### config.mk
export PLATFORM = asap7
export DESIGN_NAME = color_palette_flat
export DESIGN_NICKNAME = d
export VERILOG_FILES = /design/src/rtl/color_palette_if.sv /design/src/rtl/color_palette.sv /design/src/flat_wrapper.sv
export SDC_FILE = /design/constraint.sdc
export NUM_CORES = 1
export LEC_CHECK = 0
export BUFFER_PORTS_ARGS = -buffer_cell BUFx2_ASAP7_75t_R
export CAP_MARGIN = 10
export CORE_MARGIN = 1.5
export CORE_UTILIZATION = 50
export CORNER = BC
export CTS_CLUSTER_DIAMETER = 30
export DETAILED_ROUTE_END_ITERATION = 10
export PLACE_DENSITY = 0.65
export SYNTH_ARGS = -nofsm -noshare
export SYNTH_HDL_FRONTEND = slang
export SYNTH_SLANG_ARGS = --single-unit
### constraint.sdc
# times in ps, capacitances in fF
create_clock -name clk -period 610 [get_ports clk]
set_input_delay 30.5 -clock clk [delete_from_list [all_inputs] [get_ports clk]]
set_output_delay 30.5 -clock clk [all_outputs]
set_load 2 [all_outputs]
### src/rtl/color_palette_if.sv
// Pixel stream, palette write port and colour-cycling controls of the colour palette stage.
// The master drives pixels/controls in; the slave is the palette block itself.
interface color_palette_if #(
  parameter int ITER_W  = 5,
  parameter int COLOR_W = 8,
  parameter int DIV_W   = 8
);
  logic                   in_valid;
  logic                   in_ready;
  logic [ITER_W-1:0]      in_iter;
  logic                   in_inset;
  logic                   out_valid;
  logic                   out_ready;
  logic [COLOR_W-1:0]     out_red;
  logic [COLOR_W-1:0]     out_green;
  logic [COLOR_W-1:0]     out_blue;
  logic                   wr_en;
  logic [ITER_W-1:0]      wr_addr;
  logic [3*COLOR_W-1:0]   wr_data;
  logic                   frame_tick;
  logic                   cycle_en;
  logic                   cycle_dir;
  logic [DIV_W-1:0]       cycle_div;
  logic [ITER_W-1:0]      offset;

  modport master (
    output in_valid, in_iter, in_inset, out_ready,
    output wr_en, wr_addr, wr_data,
    output frame_tick, cycle_en, cycle_dir, cycle_div,
    input  in_ready, out_valid, out_red, out_green, out_blue, offset
  );

  modport slave (
    input  in_valid, in_iter, in_inset, out_ready,
    input  wr_en, wr_addr, wr_data,
    input  frame_tick, cycle_en, cycle_dir, cycle_div,
    output in_ready, out_valid, out_red, out_green, out_blue, offset
  );
endinterface

### src/rtl/color_palette.sv
// Iteration-count to RGB mapper: two-stage valid/ready pipeline (index, colour) over a
// runtime-writable palette, with frame-tick driven palette rotation.
module color_palette #(
  parameter int                     ITER_W    = 5,
  parameter int                     COLOR_W   = 8,
  parameter logic [3*COLOR_W-1:0]   INSET_RGB = 24'h000000,
  parameter int                     DIV_W     = 8
) (
  input logic             clk,
  input logic             rst_n,
  color_palette_if.slave  bus_io
);
  localparam int DEPTH = 1 << ITER_W;
  localparam int SHIFT = COLOR_W - ITER_W;
  localparam int RGB_W = 3 * COLOR_W;

  function automatic logic [RGB_W-1:0] grey(input int k);
    logic [COLOR_W-1:0] c;
    c = COLOR_W'(k) << SHIFT;
    return {c, c, c};
  endfunction

  logic [RGB_W-1:0]  pal_q [DEPTH];

  logic              v1_q;
  logic [ITER_W-1:0] idx1_q, idx1_d;
  logic              inset1_q;

  logic              v2_q;
  logic [RGB_W-1:0]  rgb2_q, rgb2_d;

  logic [ITER_W-1:0] off_q, off_d;
  logic [DIV_W-1:0]  cnt_q, cnt_d;

  logic              en1, en2;

  // Stall propagates backwards: a stage may load when it is empty or its successor moves.
  always_comb begin
    en2    = !v2_q || bus_io.out_ready;
    en1    = !v1_q || en2;
    idx1_d = bus_io.in_iter + off_q;
    rgb2_d = inset1_q ? INSET_RGB : pal_q[idx1_q];
    cnt_d  = cnt_q;
    off_d  = off_q;
    if (bus_io.frame_tick && bus_io.cycle_en) begin
      if (cnt_q >= bus_io.cycle_div) begin
        cnt_d = '0;
        off_d = bus_io.cycle_dir ? off_q - ITER_W'(1) : off_q + ITER_W'(1);
      end else begin
        cnt_d = cnt_q + DIV_W'(1);
      end
    end
  end

  always_ff @(posedge clk or negedge rst_n) begin
    if (!rst_n) begin
      for (int k = 0; k < DEPTH; k++) begin
        pal_q[k] <= grey(k);
      end
    end else if (bus_io.wr_en) begin
      pal_q[bus_io.wr_addr] <= bus_io.wr_data;
    end
  end

  always_ff @(posedge clk or negedge rst_n) begin
    if (!rst_n) begin
      v1_q     <= 1'b0;
      idx1_q   <= '0;
      inset1_q <= 1'b0;
      v2_q     <= 1'b0;
      rgb2_q   <= '0;
      off_q    <= '0;
      cnt_q    <= '0;
    end else begin
      off_q <= off_d;
      cnt_q <= cnt_d;
      if (en1) begin
        v1_q <= bus_io.in_valid;
        if (bus_io.in_valid) begin
          idx1_q   <= idx1_d;
          inset1_q <= bus_io.in_inset;
        end
      end
      if (en2) begin
        v2_q <= v1_q;
        if (v1_q) begin
          rgb2_q <= rgb2_d;
        end
      end
    end
  end

  assign bus_io.in_ready  = en1;
  assign bus_io.out_valid = v2_q;
  assign bus_io.out_red   = rgb2_q[RGB_W-1 -: COLOR_W];
  assign bus_io.out_green = rgb2_q[2*COLOR_W-1 -: COLOR_W];
  assign bus_io.out_blue  = rgb2_q[COLOR_W-1:0];
  assign bus_io.offset    = off_q;

endmodule

### src/flat_wrapper.sv
// flat-port wrapper written by rule: the top's interface ports become plain ports
module color_palette_flat 
#(
  parameter int                     ITER_W    = 5,
  parameter int                     COLOR_W   = 8,
  parameter logic [3*COLOR_W-1:0]   INSET_RGB = 24'h000000,
  parameter int                     DIV_W     = 8
)
  (clk, rst_n, bus_io_in_valid, bus_io_in_iter, bus_io_in_inset, bus_io_out_ready, bus_io_wr_en, bus_io_wr_addr, bus_io_wr_data, bus_io_frame_tick, bus_io_cycle_en, bus_io_cycle_dir, bus_io_cycle_div, bus_io_in_ready, bus_io_out_valid, bus_io_out_red, bus_io_out_green, bus_io_out_blue, bus_io_offset);
  color_palette_if #(.ITER_W(ITER_W), .COLOR_W(COLOR_W), .DIV_W(DIV_W)) bus_io_i ();
  input logic clk;
  input logic rst_n;
  input wire logic [$bits(bus_io_i.in_valid)-1:0] bus_io_in_valid;
  input wire logic [$bits(bus_io_i.in_iter)-1:0] bus_io_in_iter;
  input wire logic [$bits(bus_io_i.in_inset)-1:0] bus_io_in_inset;
  input wire logic [$bits(bus_io_i.out_ready)-1:0] bus_io_out_ready;
  input wire logic [$bits(bus_io_i.wr_en)-1:0] bus_io_wr_en;
  input wire logic [$bits(bus_io_i.wr_addr)-1:0] bus_io_wr_addr;
  input wire logic [$bits(bus_io_i.wr_data)-1:0] bus_io_wr_data;
  input wire logic [$bits(bus_io_i.frame_tick)-1:0] bus_io_frame_tick;
  input wire logic [$bits(bus_io_i.cycle_en)-1:0] bus_io_cycle_en;
  input wire logic [$bits(bus_io_i.cycle_dir)-1:0] bus_io_cycle_dir;
  input wire logic [$bits(bus_io_i.cycle_div)-1:0] bus_io_cycle_div;
  output wire logic [$bits(bus_io_i.in_ready)-1:0] bus_io_in_ready;
  output wire logic [$bits(bus_io_i.out_valid)-1:0] bus_io_out_valid;
  output wire logic [$bits(bus_io_i.out_red)-1:0] bus_io_out_red;
  output wire logic [$bits(bus_io_i.out_green)-1:0] bus_io_out_green;
  output wire logic [$bits(bus_io_i.out_blue)-1:0] bus_io_out_blue;
  output wire logic [$bits(bus_io_i.offset)-1:0] bus_io_offset;
  assign bus_io_i.in_valid = bus_io_in_valid;
  assign bus_io_i.in_iter = bus_io_in_iter;
  assign bus_io_i.in_inset = bus_io_in_inset;
  assign bus_io_i.out_ready = bus_io_out_ready;
  assign bus_io_i.wr_en = bus_io_wr_en;
  assign bus_io_i.wr_addr = bus_io_wr_addr;
  assign bus_io_i.wr_data = bus_io_wr_data;
  assign bus_io_i.frame_tick = bus_io_frame_tick;
  assign bus_io_i.cycle_en = bus_io_cycle_en;
  assign bus_io_i.cycle_dir = bus_io_cycle_dir;
  assign bus_io_i.cycle_div = bus_io_cycle_div;
  assign bus_io_in_ready = bus_io_i.in_ready;
  assign bus_io_out_valid = bus_io_i.out_valid;
  assign bus_io_out_red = bus_io_i.out_red;
  assign bus_io_out_green = bus_io_i.out_green;
  assign bus_io_out_blue = bus_io_i.out_blue;
  assign bus_io_offset = bus_io_i.offset;
  color_palette #(.ITER_W(ITER_W), .COLOR_W(COLOR_W), .INSET_RGB(INSET_RGB), .DIV_W(DIV_W)) u_core (.clk(clk), .rst_n(rst_n), .bus_io(bus_io_i));
endmodule
==> results of run 1 <==
cells in the mapped netlist, types with 9 or more instances:
cell	n	share of area [%]
AND2x2	79	1.1
AND3x1	14	0.20
AO21x1	877	13
AO32x1	24	0.46
AOI211x1	46	1.3
BUFx2	348	4.2
BUFx3	32	0.46
DFFASRHQNx1	813	51
INVx1	343	2.5
NAND2x1	298	4.3
NOR2x1	777	11
OA211x2	337	6.5
OA21x2	29	0.49
OR2x2	51	0.73
OR3x1	86	1.2
OR4x1	27	0.45
OR5x1	25	0.48
XNOR2x2	9	0.24
critical path, delay by kind of cell (launching register included):
kind	cells	cell delay, ps
flip-flops	1	119
AND/OR/NAND/NOR	2	97
buffers and inverters	1	72
AO/OA/AOI/OAI	3	88
sequential cells by signal (all words and copies together), names as in the netlist:
register	flops
u_core.bus_io.out_valid	1
u_core.inset1_q	1
u_core.rgb2_q	24
u_core.bus_io.offset	5
u_core.cnt_q	8
u_core.v1_q	1
u_core.pal_q	768
u_core.idx1_q	5
placed cells by master, fill, tap and decap left out, types with 5 or more instances in the layout:
cell | Yosys | layout
INVx1 | 343 | 342
AND3x1 | 14 | 14
OR5x1 | 25 | 25
BUFx12 | 0 | 6
AND4x1 | 8 | 8
DFFASRHQNx1 | 813 | 813
OR3x1 | 86 | 86
INVx4 | 0 | 5
AO32x1 | 24 | 24
BUFx2 | 348 | 167
XNOR2x2 | 9 | 9
OA21x2 | 29 | 29
BUFx8 | 0 | 19
OR2x2 | 51 | 51
NAND2x1 | 298 | 298
INVx3 | 0 | 5
BUFx3 | 32 | 32
OAI21x1 | 6 | 6
AOI211x1 | 46 | 46
BUFx6f | 5 | 15
OR4x1 | 27 | 27
AO21x1 | 877 | 877
TIEHIx1 | 1 | 813
OA211x2 | 337 | 337
BUFx16f | 0 | 42
AND2x2 | 79 | 79
NOR2x1 | 777 | 777
final cells by class:
cell class	instances	area share [%]
Clock buffer	70	2.73
Tap cell	321	1.42
Tie cell	813	5.38
Clock inverter	12	0.236
Timing Repair Buffer	211	2.62
Sequential cell	813	46.6
Inverter	345	2.29
Multi-Input combinational cell	2713	38.7
metrics by stage:
step	utilization [%]	total power, W	cells	hold slack, ps	instance area [um2]
after floorplan	-	0.00568	5072	4.71	644
after global placement	52.8	0.00612	5133	36.6	635
after detailed placement	52.8	0.00614	5134	37.6	635
after CTS	54.9	0.00771	5296	0.364	661
after global routing	54.9	0.00795	5298	2.04	661
final	54.9	0.00774	5298	5.97	661
where the power goes:
part | switching, W | internal (W) | leakage [nW] | total [W]
clock | 0.000737 | 0.000840 | 18.6 | 0.00158
sequential | 0.000458 | 0.00255 | 98.1 | 0.00301
combinational | 0.00154 | 0.00161 | 192 | 0.00316
total | 0.00274 | 0.00500 | 308 | 0.00774
logic make-up (layout without fill, tap and decap cells):
kind of cell	count (synthesis)	after routing	synth area share (%)
AOI/OAI and AO/OA	1328	1328	21.7
DFF	813	813	50.6
buffers and inverters	733	638	7.31
other	1	813	0.00719
and+or+nand+nor	1369	1369	19.9
adders and majority gates	5	5	0.156
xor gates and xnor gates	11	11	0.290
per-layer routing:
layer | track usage [%] | up-vias | part of all wire [%]
M7 | 0 | - | 0
M6 | 0 | 0 | 0.013
M5 | 1.83 | 2 | 2.0
M4 | 2.25 | 205 | 10
M3 | 26.3 | 2667 | 52
M2 | 28.9 | 24400 | 36
M1 | - | 14600 | -
worst max path at each step:
stage	endpoint	slack, ps	cells past startpoint
after floorplan	u_core.idx1_q[4]	376	9
after CTS	u_core.rgb2_q[13]	209	6
final	u_core.rgb2_q[13]	209	6
after detailed placement	u_core.rgb2_q[13]	217	6
after global placement	u_core.rgb2_q[13]	226	6
after global routing	u_core.rgb2_q[13]	204	6
==> flow_summary.ini, run 1 <==
[outcome]
status = complete, no violations

[sta]
rsz0062_at_grt = no
tns_ps = 0
finalClockSkew_ps = 10.3
fin_crit_sh_pct = 65.7
slew_headroom_pct = 0.905
fmax_mhz = 2500
slew_violations = 0
setup_violations = 0
max_slew.worst_pin.slew_ps = 317
worst_slack_ps = 209
fin_crit_ps = 401
finalHoldViolations = 0

[logic_synthesis]
synth_seq_cells = 813
netlist_area_um2 = 609
async_flop_share_pct = 100
synth_top_flop_cell = DFFASRHQNx1
yosys_warnings = 1
synth_area_per_cell_um2 = 0.143
yosysUniqueCellTypes = 36
synth_cells = 4260
ys_seq_area_share_pct = 50.6

[final_layout]
regArea_um2 = 308
diodes = 0
syn_to_final_growth_pct = 8.62
fillCellCount = 6255
multiInputGateArea_um2 = 256
drive_gt1_share_pct = 16.2
num-nets-final = 4996

[drt]
drt-initial-drc-count = 1112
drtAntennaViolNets = 0
vias_per_cell = 7.91
avgRoutedWirePerCell_um = 2.82
wl_um = 15000
drc = 0
dr_wl_m4_um = 1560
drt-m2-wl_um = 5370
first_pass_iters = 4
dr_wl_m3_um = 7730
vias = 41900

[floorplan]
die_h_um = 37.9
core_area_mm2 = 0.00120
start_util_pct = 50.6
die-area_mm2 = 0.00144
dieWidth_um = 37.9
fp-row-count = 128
io_pins = 82

[critical_path]
worstRegToRegCells = 6
required_ps = 681
critPathMaxFanout = 30
crit_slowest_cell = DFFASRHQNx1
path_cells = INVx2, AND2x2, OA211x2, OR5x1, AO21x1, AO32x1
worst-setup-path-type = reg2reg
crit_arrival_ps = 471
reg2reg_to = u_core.rgb2_q[13]
crit_path_start = u_core.idx1_q[1]
r2r_setup_slack_ps = 209
r2r_start = u_core.idx1_q[1]
end_kind = flip-flop
cpPeakStageDelay_ps = 119
critPathLaunchType = flip-flop

[worst_hold_path]
min_from = bus_io_wr_data[15]
holdPathStages = 3
hold_path_class = in2reg
hold_path_end = u_core.pal_q[351]

[grt]
grt_pass1_wl_um = 21900
grt_use_total_pct = 12.2
grt_pass1_vias = 35400
grt_max_degree = 116
grt.overflow.total = 0

[placed_design]
dp_slack_ps = 217
routabilityCongestion = 0.586
portBuffers = 81
dp_hpwl_um = 9010

[clock_network]
cts.clk_slew.worst_paths_ps = 16
htree_levels = 2
clock_path_buffers = 3
cts_tree = done
clock-sinks = 813
post_cts_resized = 0
cts_inserted_buffers = 44
cts_root_buf = BUFx8
postCtsSetupBuffers = 0
cts_hold_buf = 80
insertion_delay_ps = 82

[power]
power_density_mw_per_mm2 = 11700
ir_drop_uv = 5480
p_leak_nw = 308

[flow_run]
maxCapViolCount = 0
Note: power is estimated with default switching activity, not from simulation.
==> run 2, diff against run 1 <==
==> constraint.sdc (replaced) <==
# times in ps, capacitances in fF
create_clock -name clk -period 401 [get_ports clk]
set_input_delay 20.05 -clock clk [delete_from_list [all_inputs] [get_ports clk]]
set_output_delay 20.05 -clock clk [all_outputs]
set_load 2 [all_outputs]
==> run 2 against run 1 <==
First-iteration DRC count is 6.8% lower. Worst hold slack worse by 3.1 ps. Worst setup slack worse by 140 ps. Routed wire length is 1.5% lower. Critical endpoint is now u_core.rgb2_q[4]. Largest cell class unchanged.
==> flow_summary.ini, run 2 (same netlist as run 1, synthesis figures left out) <==
[final_layout]
regMostFlops = u_core.pal_q
stdcell_area_um2 = 668
num-nets-final = 5086
largest_reg_flops = 768
drive_gt1_share_pct = 17.6
layout_common_cells = 877 x AO21x1, 813 x DFFASRHQNx1, 813 x TIEHIx1
syn_to_final_growth_pct = 9.74
reg_top3 = u_core.pal_q x768, u_core.rgb2_q x24, u_core.cnt_q x8
final_common_cell = AO21x1
diodes = 0
final_core_util_pct = 55.5

[grt]
grt_max_degree = 113
grt_pass1_wl_um = 21900
grt_use_total_pct = 12.1
grt_pass1_vias = 36300
grt.overflow.total = 0

[sta]
hold_slack_ps = 2.86
fmax_mhz = 2980
rsz0062_at_grt = no
fin_crit_ps = 335
tns_ps = 0
finalClockSkew_ps = 10.7
slew_violations = 0
fin_crit_sh_pct = 83.6
slew_headroom_pct = 29.1
finalHoldViolations = 0
max_slew.worst_pin.slew_ps = 227
setup_violations = 0

[clock_network]
cts.clk_slew.worst_paths_ps = 18
cts_inserted_buffers = 44
post_cts_resized = 0
cts_tree = done
cts_root_buf = BUFx8
cts_hold_buf = 127
clock-sinks = 813
insertion_delay_ps = 81
clock_path_buffers = 3
htree_levels = 2
postCtsSetupBuffers = 0

[drt]
wl_um = 14700
drt-m2-wl_um = 5370
first_pass_iters = 4
drt-initial-drc-count = 1036
vias_per_cell = 7.80
avgRoutedWirePerCell_um = 2.74
dr_wl_m4_um = 1510
drc = 0
vias = 42000
dr_wl_m3_um = 7570
drtAntennaViolNets = 0

[floorplan]
die_h_um = 37.9
io_pins = 82
die-area_mm2 = 0.00144
fp-row-count = 128
start_util_pct = 50.6
dieWidth_um = 37.9
core_area_mm2 = 0.00120

[critical_path]
critPathLaunchType = flip-flop
end_kind = flip-flop
cpPeakStageDelay_ps = 75
path_buf_inv = 1
crit_family = compound AO/OA/AOI/OAI gates
worst-setup-path-type = reg2reg
path_cells = BUFx6f, OA211x2, OR3x1, AO21x1, AO21x1, AO32x1
required_ps = 469
critPathMaxFanout = 81
r2r_setup_slack_ps = 66
crit_top_cell = AO21x1
crit_arrival_ps = 403
crit_slowest_cell = OA211x2

[worst_hold_path]
hold_path_class = in2reg

[power]
finalPower_w = 0.0117
p_leak_nw = 315
ir_drop_uv = 7230
power_density_mw_per_mm2 = 17500

[placed_design]
routabilityCongestion = 0.575
dp_hpwl_um = 8970
place_area_um2 = 640
portBuffers = 81

[outcome]
status = complete, no violations

[flow_run]
maxCapViolCount = 0
[run 2: cell count changes in the layout (fill, tap and decap cells not counted), sizes merged]
cell     change
CKINVDC      -1
INV          -2
BUF         +89
[run 2: metal layers]
layer	global-route usage (%)	part of all wire, %
M2	29.1	36
M3	26.1	51
M4	2.16	10
M5	1.64	1.8
M6	0	0.0068
M7	0	0
[run 2: layout make-up]
type	instances	area, um2
fillers	6362	536
inverters	345	15.1
multi-input cells	2713	256
well taps	321	9.36
repair buffers	301	25.4
clock inverters	9	1.02
clock buffers	69	17.4
tie cells	813	35.6
flip-flops and latches	813	308
[run 2: metrics by stage]
step,cells,setup slack [ps]
4_1_cts,5384,93.8
6_report,5384,65.8
3_5_place_dp,5179,103
3_3_place_gp,5179,104
2_1_floorplan,5072,167
5_1_grt,5384,68.7
[run 2: report_power, final]
part	leakage (nW)	switching [W]	internal [W]
registers	98.1	0.000654	0.00388
logic	199	0.00237	0.00245
clock network	17.6	0.00109	0.00122
total	315	0.00411	0.00755
[run 2: final timing paths]
path                                      to                from  depth (start not counted)
setup / recovery            u_core.rgb2_q[4]    u_core.idx1_q[0]                          6
hold / removal             u_core.pal_q[139]  bus_io_wr_data[19]                          3
setup reg to reg            u_core.rgb2_q[4]    u_core.idx1_q[0]                          6
hold reg to reg              u_core.cnt_q[0]     u_core.cnt_q[0]                          1
max in group asynchronous  u_core.pal_q[190]               rst_n                          7
min in group asynchronous  u_core.pal_q[187]               rst_n                          5
[run 2: worst min-delay path, stage by stage]
cell and delay (ps):
BUFx2 10, BUFx2 38, AO21x1 28
